`config.mk`:
```
export PLATFORM = ihp-sg13g2
export DESIGN_NAME = leds_uart_reporter
export DESIGN_NICKNAME = d
export VERILOG_FILES = /design/src/rtl/leds_uart_reporter.sv
export SDC_FILE = /design/constraint.sdc
export NUM_CORES = 1
export LEC_CHECK = 0
export BUFFER_PORTS_ARGS = -buffer_cell sg13g2_buf_2
export CAP_MARGIN = 20
export CORE_MARGIN = 20
export CORE_UTILIZATION = 45
export DETAILED_ROUTE_END_ITERATION = 10
export PLACE_DENSITY = 0.64
export SYNTH_ARGS = -nofsm -noshare
export SYNTH_HDL_FRONTEND = slang
export SYNTH_SLANG_ARGS = --single-unit
```
`constraint.sdc`:
```
create_clock -name CLK -period 1.78 [get_ports CLK]
set_input_delay 0.178 -clock CLK [delete_from_list [all_inputs] [get_ports CLK]]
set_output_delay 0.178 -clock CLK [all_outputs]
set_load 0.05 [all_outputs]
```
`src/rtl/leds_uart_reporter.sv`:
```
// Watches the SOC LEDS register and prints each new value over UART 8N1
// as eight uppercase hex digits followed by CR LF.
module leds_uart_reporter #(
    parameter int CLKS_PER_BIT = 16
) (
    input  logic        CLK,
    input  logic        RESET,
    input  logic [31:0] LEDS,
    output logic        TX,
    output logic        BUSY,
    output logic        DROPPED
);

    localparam int CW = $clog2(CLKS_PER_BIT);
    localparam logic [CW-1:0] LAST = CW'(CLKS_PER_BIT - 1);

    typedef enum logic [1:0] {
        IDLE,
        START,
        DATA,
        STOP
    } state_t;

    state_t        state;
    logic [CW-1:0] cnt;
    logic [2:0]    bit_idx;
    logic [3:0]    byte_idx;
    logic [31:0]   prev_leds;
    logic [31:0]   shadow;
    logic [31:0]   pending;
    logic          pending_valid;

    logic          change;
    logic [31:0]   shifted;
    logic [3:0]    nib;
    logic [7:0]    cur_byte;
    logic [2:0]    nxt_bit;

    assign change = (LEDS != prev_leds);

    // Character for the current byte slot, built from the frozen shadow value
    always_comb begin
        shifted  = shadow << {byte_idx[2:0], 2'b00};
        nib      = shifted[31:28];
        nxt_bit  = bit_idx + 3'd1;
        cur_byte = 8'h00;
        if (byte_idx == 4'd8) begin
            cur_byte = 8'h0D;
        end else if (byte_idx == 4'd9) begin
            cur_byte = 8'h0A;
        end else if (nib < 4'd10) begin
            cur_byte = {4'h3, nib};
        end else begin
            cur_byte = 8'h37 + {4'h0, nib};
        end
    end

    // Change tracking, overrun bookkeeping and the serialiser FSM
    always_ff @(posedge CLK or negedge RESET) begin
        if (!RESET) begin
            state         <= IDLE;
            cnt           <= '0;
            bit_idx       <= '0;
            byte_idx      <= '0;
            prev_leds     <= '0;
            shadow        <= '0;
            pending       <= '0;
            pending_valid <= 1'b0;
            TX            <= 1'b1;
            BUSY          <= 1'b0;
            DROPPED       <= 1'b0;
        end else begin
            prev_leds <= LEDS;
            if (state != IDLE && change) begin
                pending       <= LEDS;
                pending_valid <= 1'b1;
                if (pending_valid) begin
                    DROPPED <= 1'b1;
                end
            end
            unique case (state)
                IDLE: begin
                    TX <= 1'b1;
                    if (change) begin
                        shadow   <= LEDS;
                        byte_idx <= '0;
                        cnt      <= '0;
                        state    <= START;
                        TX       <= 1'b0;
                        BUSY     <= 1'b1;
                    end
                end
                START: begin
                    if (cnt == LAST) begin
                        cnt     <= '0;
                        bit_idx <= '0;
                        TX      <= cur_byte[0];
                        state   <= DATA;
                    end else begin
                        cnt <= cnt + CW'(1);
                    end
                end
                DATA: begin
                    if (cnt == LAST) begin
                        cnt <= '0;
                        if (bit_idx == 3'd7) begin
                            TX    <= 1'b1;
                            state <= STOP;
                        end else begin
                            bit_idx <= nxt_bit;
                            TX      <= cur_byte[nxt_bit];
                        end
                    end else begin
                        cnt <= cnt + CW'(1);
                    end
                end
                STOP: begin
                    if (cnt == LAST) begin
                        cnt <= '0;
                        TX  <= 1'b0;
                        if (byte_idx != 4'd9) begin
                            byte_idx <= byte_idx + 4'd1;
                            state    <= START;
                        end else begin
                            byte_idx <= '0;
                            if (change) begin
                                // Newest value wins over a queued one
                                shadow        <= LEDS;
                                pending_valid <= 1'b0;
                                if (pending_valid) begin
                                    DROPPED <= 1'b1;
                                end
                                state <= START;
                            end else if (pending_valid) begin
                                shadow        <= pending;
                                pending_valid <= 1'b0;
                                state         <= START;
                            end else begin
                                state <= IDLE;
                                BUSY  <= 1'b0;
                                TX    <= 1'b1;
                            end
                        end
                    end else begin
                        cnt <= cnt + CW'(1);
                    end
                end
                default: state <= IDLE;
            endcase
        end
    end

endmodule

```
# Word-level counts from Yosys, hierarchy flattened
# Index checks and enable logic that the tools add are counted.
# word_totals
reg_bits,113
latchBits,0
mem_bits_rw,0
mem_bits_ro,0
in_bits,34
output_inout_bits,3
elab_cells,107
mem_count,0
# classes
addsub,4
multipliers,0
div,0
order_cmp,2
eq_ne,19
shifts,1
mux,58
n_bitwise,0
n_reduce_logical,12
# op_table
operator,count
2-to-1 mux 32 bit,5
case mux 32 bit (2 select lines),1
!= test 32 bit,1
<< shifter 32 x 5 -> 32 bit,1
2-to-1 mux 1 bit,30
"!= test 2 bit, second input constant",9
2-to-1 mux 4 bit,4
case mux 4 bit (2 select lines),2
2-to-1 mux 7 bit,2
"equality test 4 bit, second input constant",3
2-to-1 mux 2 bit,5
AND reduction 5 bit,2
2-to-1 mux 3 bit,3
"adder 4 x 1 -> 4 bit, second input constant",2
2-to-1 mux 8 bit,1
case mux 2 bit (4 select lines),1
"adder 6 x 4 -> 7 bit, first input constant",1
case mux 3 bit (2 select lines),1
AND reduction 3 bit,2
AND reduction 6 bit,1
nonzero test 2 bit,3
"equality test 2 bit, second input constant",2
"less-than comparator 3 x 4 -> 1 bit, second input constant",1
"less-than comparator 4 bit, second input constant",1
12 further kinds,12

# Depth between registers and ports, before layout
# Gate-level depths: netlist of the first run.
# depth
word_depth,10
mapped_depth,10
ltp_nobuf,7

# Worst setup path before layout of the first run
# No wires, ideal clock.
# synth_timing
path_kind,input-to-reg
from,in LEDS[10]
to,reg shadow[10]
setup_ps,122
t_arrival_ps,1307
required_time_ps,1658
path_slack_ps,351
cell_stages,10
n_path_buf,3
cell_sequence,xnor2_1 nand4_1 nor4_2 and2_1 buf_8 and2_1 buf_8 buf_16 mux2_2 mux2_1
# synth_between
elab_chain_len,5
elab_cells_between_ends,9
classes_between,eq/ne (3); mux (5); reduce/logical (1)
# synth_lines
element,line_no,text
from (decl),8,"input logic [31:0] LEDS,"
!= test 32 bit,39,assign change = (LEDS != prev_leds);
2-to-1 mux 32 bit,126,if (change) begin
2-to-1 mux 32 bit,121,if (byte_idx != 4'd9) begin
2-to-1 mux 32 bit,118,if (cnt == LAST) begin
case mux 32 bit (2 select lines),81,unique case (state)
to (signal assigned),135,shadow <= pending;
to (decl),29,logic [31:0] shadow;
# Several ways; a longest one is shown, not always the timed one. The select of a mux whose other input is x is not followed.
# A chain may end at the register's enable or synchronous reset.

# Final worst setup path of the first run
# layout_timing
from,in LEDS[6]
to,reg shadow[15]
# layout_between
elab_chain_len,5
elab_cells_between_ends,8
classes_between,eq/ne (3); mux (4); reduce/logical (1)
# layout_lines
element,line_no
!= test 32 bit (*),39
2-to-1 mux 32 bit,126
2-to-1 mux 32 bit,121
2-to-1 mux 32 bit,118
case mux 32 bit (2 select lines),81
# Mark *: on every way between the ends. The rest lies on a longest branch, timed or not. The select of a mux whose other input is x is not followed.

==> run summary, run 1 <==
post-synth top area share -> 56.2%
TritonCTS clock tree -> built
layout cell share with drive strength beyond 1 -> 19.7%
clk sinks -> 113
fin util -> 58.6%
fmax -> 579 MHz
Tcrit/Tclk final -> 97.0%
post-synth top area cell -> dfrbpq_1
Main synth FF type -> dfrbpq_1
maximum fanout along the worst path -> 6
Max VDD drop -> 5.91 mV
worst relative slew slack -> 87.5%
I/O pin count -> 37
DRC viols -> 0
Pwr per Cell Area -> 609 mW/mm²
Seq/Total Area, Yosys -> 56.2%
Vias -> 3540
Routed Antenna Nets -> 0
Port Buf Inserts -> 36
GR Util All Layers -> 6.60%
Slew Viols, Final -> 0
Min Hold Slack -> 0.0697 ns
Layout fillers -> 1013
H-tree depth -> 5
maximum buffer depth of the clock tree -> 3
Final min period -> 1.73 ns
critical path class -> input pin to flop
initial antenna violation count -> 0
Final Setup Violations -> 0
global route overflow -> 0
Least-Margin Pin Slew -> 0.313 ns
Yosys Warn Count -> 1
vias in the first global route -> 3894
MaxCap Viol Count -> 0
Iteration-0 DRC Markers -> 140
RD Place Congestion -> 0.488
insertion delay to the later sink of the worst-skew pair -> 0.37 ns
Synth area leaders -> dfrbpq_1 56%, mux2_1 18%, xnor2_1 5.2%, mux4_1 3.1%, buf_16 2.8%
Leak Pwr -> 0.667 µW
mean post-synth cell area -> 24.2 µm²
n_taps -> 0
Mapped Area -> 0.00985 mm²
CORE AREA -> 0.0212 mm²
pin count of the biggest net entering global routing -> 17
ANT cells -> 0
CTS buffer count -> 49
Root Buffer -> buf_8
distinct cell type count after synthesis -> 29
WP data required -> 2.02 ns
startpoint types -> input pin
Post-DP HPWL -> 12200 µm
arrival time at the worst endpoint -> 1.97 ns
WL final -> 16800 µm
number of hold violations in the final report -> 0
Seq cells post-synth -> 113
unrepaired setup endpoints after global routing -> no
die area -> 0.0353 mm²
CP endpoint kind -> flop
die height -> 188 µm
vias per inst -> 6.17
clock skew -> 0.00925 ns
Syn Inst Count -> 407
Hold/Removal Path Class -> input pin to async pin
DP Cell Count -> 478
Die Wd -> 188 µm
multi-input logic area -> 0.00377 mm²
row cnt -> 38
run status -> finished with violations
global-route wire length before repair -> 26500 µm
Setup TNS -> 0 ns
P&R area growth vs syn -> 25.9%
syn nets -> 441
First-pass DRT Iterations -> 4
register area -> 0.00554 mm²
Layout Nets -> 595
clock-pin slew on the worst setup and hold paths -> 0.02 ns
post-detailed-route wirelength per cell -> 29.2 µm
violated checks -> max-fanout violations
max-fanout violation count -> 1
fin cells -> 574
Initial Util -> 46.5%
==> worst paths after layout <==
path | from | to | slack (ns) | cells after the start
max reg2reg | prev_leds[6] | shadow[15] | 0.15 | 10
min in group CLK | DROPPED | DROPPED | 0.28 | 1
max | LEDS[6] | shadow[15] | 0.05 | 12
max in group asynchronous | RESET | shadow[12] | 1.19 | 3
min | RESET | pending[26] | 0.07 | 1
min reg2reg | DROPPED | DROPPED | 0.28 | 1
==> flip-flops by register name, indices dropped and copies added, names as in the netlist <==
name / count
TX: 1
prev_leds: 32
DROPPED: 1
pending_valid: 1
cnt: 4
pending: 32
state: 2
BUSY: 1
shadow: 32
bit_idx: 3
byte_idx: 4
==> logic make-up after synthesis <==
group,share of synthesized area (%)
multiplexers,21.8
flip-flops,56.2
buffers and inverters,5.54
AO/OA/AOI/OAI,3.44
AND/OR/NAND/NOR,7.59
XOR/XNOR,5.45
==> cells in the mapped netlist, types with 5 or more instances <==
library cell	number
and2_1	10
buf_16	6
xnor2_1	35
buf_1	5
dfrbpq_1	113
a21oi_1	6
nand4_1	12
mux4_1	8
nor2_1	20
inv_1	9
nand3_1	6
o21ai_1	17
nand2_1	13
mux2_1	97
nand2b_1	8
==> critical path, stage by stage <==
cell,delay (ns)
dlygate4sd3_1,0.36
buf_2,0.09
xnor2_1,0.15
nand4_1,0.14
buf_2,0.11
nor4_2,0.16
and2_2,0.17
and2_1,0.12
buf_8,0.10
buf_8,0.08
mux2_1,0.17
mux2_1,0.13
==> layout make-up <==
cell class,count,area share [%]
Inverter,9,0.395
Sequential cell,113,44.7
Clock inverter,15,0.659
Clock buffer,49,12.1
Timing Repair Buffer,126,11.7
Multi-Input combinational cell,262,30.4
==> what timing repair did <==
action / in CTS / in global routing
endpoints found under the setup margin: 0 / 40
hold buffers: 32 / 0
hold endpoints to repair: 32 / 0
setup buffers: 0 / 0
gates resized for setup: 0 / 5
==> cells in the final DEF (no fill, tap or decap), drive strengths merged <==
cell / synthesis / routed
inv: 9 / 24
a221oi: 4 / 4
or2: 2 / 2
xor2: 2 / 2
nand4: 12 / 12
a22oi: 2 / 2
mux2: 101 / 101
nand2b: 8 / 8
nor2: 20 / 20
nor3: 4 / 4
and2: 10 / 10
nor2b: 2 / 2
buf: 23 / 143
nand3: 6 / 6
xnor2: 35 / 35
nand2: 14 / 14
mux4: 8 / 8
a21o: 4 / 4
dfrbpq: 113 / 113
a21oi: 6 / 6
dlygate4sd3: 0 / 32
nor4: 5 / 5
o21ai: 17 / 17
==> stage by stage <==
stage | total power [µW] | worst slack (ns) | cell area [µm²]
finish | 7560 | 0.0530 | 12400
global route | 7780 | 0.0132 | 12400
CTS | 7590 | 0.0197 | 12400
detailed placement | 3810 | 0.0236 | 10300
global placement | 3800 | 0.0526 | 10300
floorplan | 3670 | 0.351 | 9850
==> layer usage <==
layer   track usage [%]  up-vias  part of all wire (%)  routed length [µm]
Metal2             16.2     1625                    53                8850
Metal3             10.8       53                    46                7690
Metal4                0        0                   1.4                 236
Metal5                0        -                     0                   0
Metal1                -     1862                     -                   -
==> report_power, final <==
group          internal [µW]  total (µW)  switching [µW]
clock network           2680        3730            1040
registers               3470        3520            44.1
logic                    172         314             142
total                   6330        7560            1230
Power figures use the tool's default switching activity.
==> run 2, diff against run 1 <==
==> constraint.sdc (replaced) <==
create_clock -name CLK -period 1.78 [get_ports CLK]
set_input_delay 0.089 -clock CLK [delete_from_list [all_inputs] [get_ports CLK]]
set_output_delay 0.089 -clock CLK [all_outputs]
set_load 0.05 [all_outputs]
==> run 2 against run 1 <==
The run still ends with max-fanout violations unresolved. Non-clock buffer count down 5. Sequential share of layout area up 0.38 points. Via count down 0.85%. Hold slack better by 0.14 ns. Setup slack better by 0.070 ns. Routed wire length down 1.7%. Maximum frequency up 4.2%. First-iteration DRC count down 22%. Global-route usage about the same. Cell area down 0.85%. Flip-flop and latch count unchanged. Largest cell class unchanged. Highest routed layer unchanged.
==> run summary, run 2 (synthesized netlist as in run 1, its figures left out) <==
run status -> finished with violations (unchanged)
violated checks -> max-fanout violations (unchanged)
Slew Viols, Final -> 0 (unchanged)
pre-CTS setup slack -> 0.0781 ns (was 0.0236 ns)
vias in the first global route -> 3954 (was 3894)
Layout Nets -> 590 (was 595)
pin count of the biggest net entering global routing -> 17 (unchanged)
First-pass DRT Iterations -> 4 (unchanged)
P&R area growth vs syn -> 24.8% (was 25.9%)
clk sinks -> 113 (unchanged)
TritonCTS clock tree -> built (unchanged)
Max VDD drop -> 4.84 mV (was 5.91 mV)
CTS buffer count -> 49 (unchanged)
Vias -> 3510 (was 3540)
ANT cells -> 0 (unchanged)
worst setup margin -> 0.123 ns (was 0.0530 ns)
clock skew -> 0.0116 ns (was 0.00925 ns)
commonest non-fill, non-tap cells in the layout -> 113 x dfrbpq_1, 97 x mux2_1, 44 x buf_2 (was 113 x dfrbpq_1, 97 x mux2_1, 43 x buf_2)
hold depth -> 2
CORE AREA -> 0.0212 mm² (unchanged)
Post-DP HPWL -> 11800 µm (was 12200 µm)
register area -> 0.00554 mm² (unchanged)
Layout fillers -> 1036 (was 1013)
n_taps -> 0 (unchanged)
Tcrit/Tclk final -> 93.1% (was 97.0%)
initial antenna violation count -> 0 (unchanged)
reg2reg setup slack -> 0.13 ns (was 0.15 ns)
MaxCap Viol Count -> 0 (unchanged)
Pwr per Cell Area -> 614 mW/mm² (was 609 mW/mm²)
WP data required -> 2.03 ns (was 2.02 ns)
Min Hold Slack -> 0.208 ns (was 0.0697 ns)
Worst R2R Start -> prev_leds[6] (unchanged)
Hold Path End -> prev_leds[6]
worst relative slew slack -> 78.6% (was 87.5%)
Leak Pwr -> 0.667 µW (about the same)
Power, Total -> 7550 µW (was 7560 µW)
fmax -> 604 MHz (was 579 MHz)
multi-input logic area -> 0.00377 mm² (about the same)
RD Place Congestion -> 0.488 (about the same)
most common cell after layout, fill and taps aside -> dfrbpq_1 (unchanged)
die height -> 188 µm (unchanged)
Root Buffer -> buf_8 (unchanged)
WL final -> 16500 µm (was 16800 µm)
max-fanout violation count -> 1 (unchanged)
Die Wd -> 188 µm (unchanged)
Initial Util -> 46.5% (unchanged)
layout cell share with drive strength beyond 1 -> 19.2% (was 19.7%)
arrival time at the worst endpoint -> 1.91 ns (was 1.97 ns)
I/O pin count -> 37 (unchanged)
Port Buf Inserts -> 36 (unchanged)
Least-Margin Pin Slew -> 0.536 ns (was 0.313 ns)
maximum fanout along the worst path -> 8 (was 6)
Routed Antenna Nets -> 0 (unchanged)
post-detailed-route wirelength per cell -> 29.0 µm (was 29.2 µm)
Final Setup Violations -> 0 (unchanged)
clock-pin slew on the worst setup and hold paths -> 0.02 ns (about the same)
R2R depth -> 10 (unchanged)
vias per inst -> 6.17 (about the same)
DRC viols -> 0 (unchanged)
H-tree depth -> 5 (unchanged)
Hold/Removal Path Class -> input pin to flop (was input pin to async pin)
insertion delay to the later sink of the worst-skew pair -> 0.37 ns (about the same)
GR Util All Layers -> 6.56% (was 6.60%)
CP endpoint kind -> flop (unchanged)
unrepaired setup endpoints after global routing -> yes (was no)
number of hold violations in the final report -> 0 (unchanged)
global route overflow -> 0 (unchanged)
reg-to-reg endpoint -> shadow[11] (was shadow[15])
critical path class -> input pin to flop (unchanged)
placed cell areas -> 0.0102 mm² (was 0.0103 mm²)
Iteration-0 DRC Markers -> 109 (was 140)
hold path startpoint -> LEDS[6]
Final min period -> 1.66 ns (was 1.73 ns)
startpoint types -> input pin (unchanged)
die area -> 0.0353 mm² (unchanged)
global-route wire length before repair -> 26600 µm (was 26500 µm)
Largest regs -> pending: 32 flops, prev_leds: 32 flops, shadow: 32 flops (unchanged)
maximum buffer depth of the clock tree -> 3 (unchanged)
fin area -> 0.0123 mm² (was 0.0124 mm²)
row cnt -> 38 (unchanged)
run 2: changes by cell type in the layout (fill, tap and decap cells not counted), sizes merged:
cell,previous run,this run
buf,143,137
dlygate4sd3,32,33
run 2: worst max path at each step:
| stage | start | to | slack [ns] | depth (start not counted) |
|---|---|---|---|---|
| after global placement | LEDS[6] | pending[20] | 0.08 | 9 |
| after floorplan | prev_leds[10] | shadow[10] | 0.36 | 10 |
| after detailed placement | LEDS[1] | shadow[11] | 0.08 | 10 |
| after global routing | prev_leds[6] | pending[10] | -0.0007 | 8 |
| after CTS | prev_leds[20] | pending[10] | 0.09 | 8 |
| final | LEDS[27] | shadow[11] | 0.12 | 11 |
run 2: routing by layer:
| layer | GRT usage (%) | vias to the layer above | routed length, µm |
|---|---|---|---|
| Metal1 | - | 1855 | - |
| Metal2 | 15.9 | 1632 | 8870 |
| Metal3 | 10.9 | 23 | 7550 |
| Metal4 | 0 | 0 | 84 |
| Metal5 | 0 | - | 0 |
run 2: metrics by stage:
stage	cells	util, %	TNS, ns
after floorplan	407	-	0
after global placement	472	48.0	0
after detailed placement	472	48.0	0
after CTS	569	58.1	0
after global routing	569	58.1	-0.000691
final	569	58.1	0
run 2: worst max-delay path, cell delays in order:
cell and delay [ns]:
dlygate4sd3_1 0.36, buf_2 0.10, xnor2_1 0.12, nand4_1 0.20, nor4_2 0.23, and2_2 0.18
and2_1 0.12, buf_8 0.11, buf_1 0.11, mux2_1 0.18, mux2_1 0.11
run 2: timing repair:
| action | in CTS | in global routing |
|---|---|---|
| resized for setup | 0 | 1 |
| hold endpoints to repair | 66 | 0 |
| endpoints found under the setup margin | 0 | 24 |
| setup buffers | 0 | 0 |
| hold buffers | 33 | 0 |
run 2: cell type report:
class                           instances  area share (%)
Clock buffer                           49            12.2
Clock inverter                         15           0.664
Inverter                                9           0.399
Multi-Input combinational cell        262            30.7
Sequential cell                       113            45.0
Timing Repair Buffer                  121            11.0
run 2: report_power, final:
| part | switching [µW] | internal [µW] |
|---|---|---|
| Sequential | 43.9 | 3470 |
| Combinational | 141 | 172 |
| Clock | 1030 | 2680 |
| Total | 1220 | 6330 |
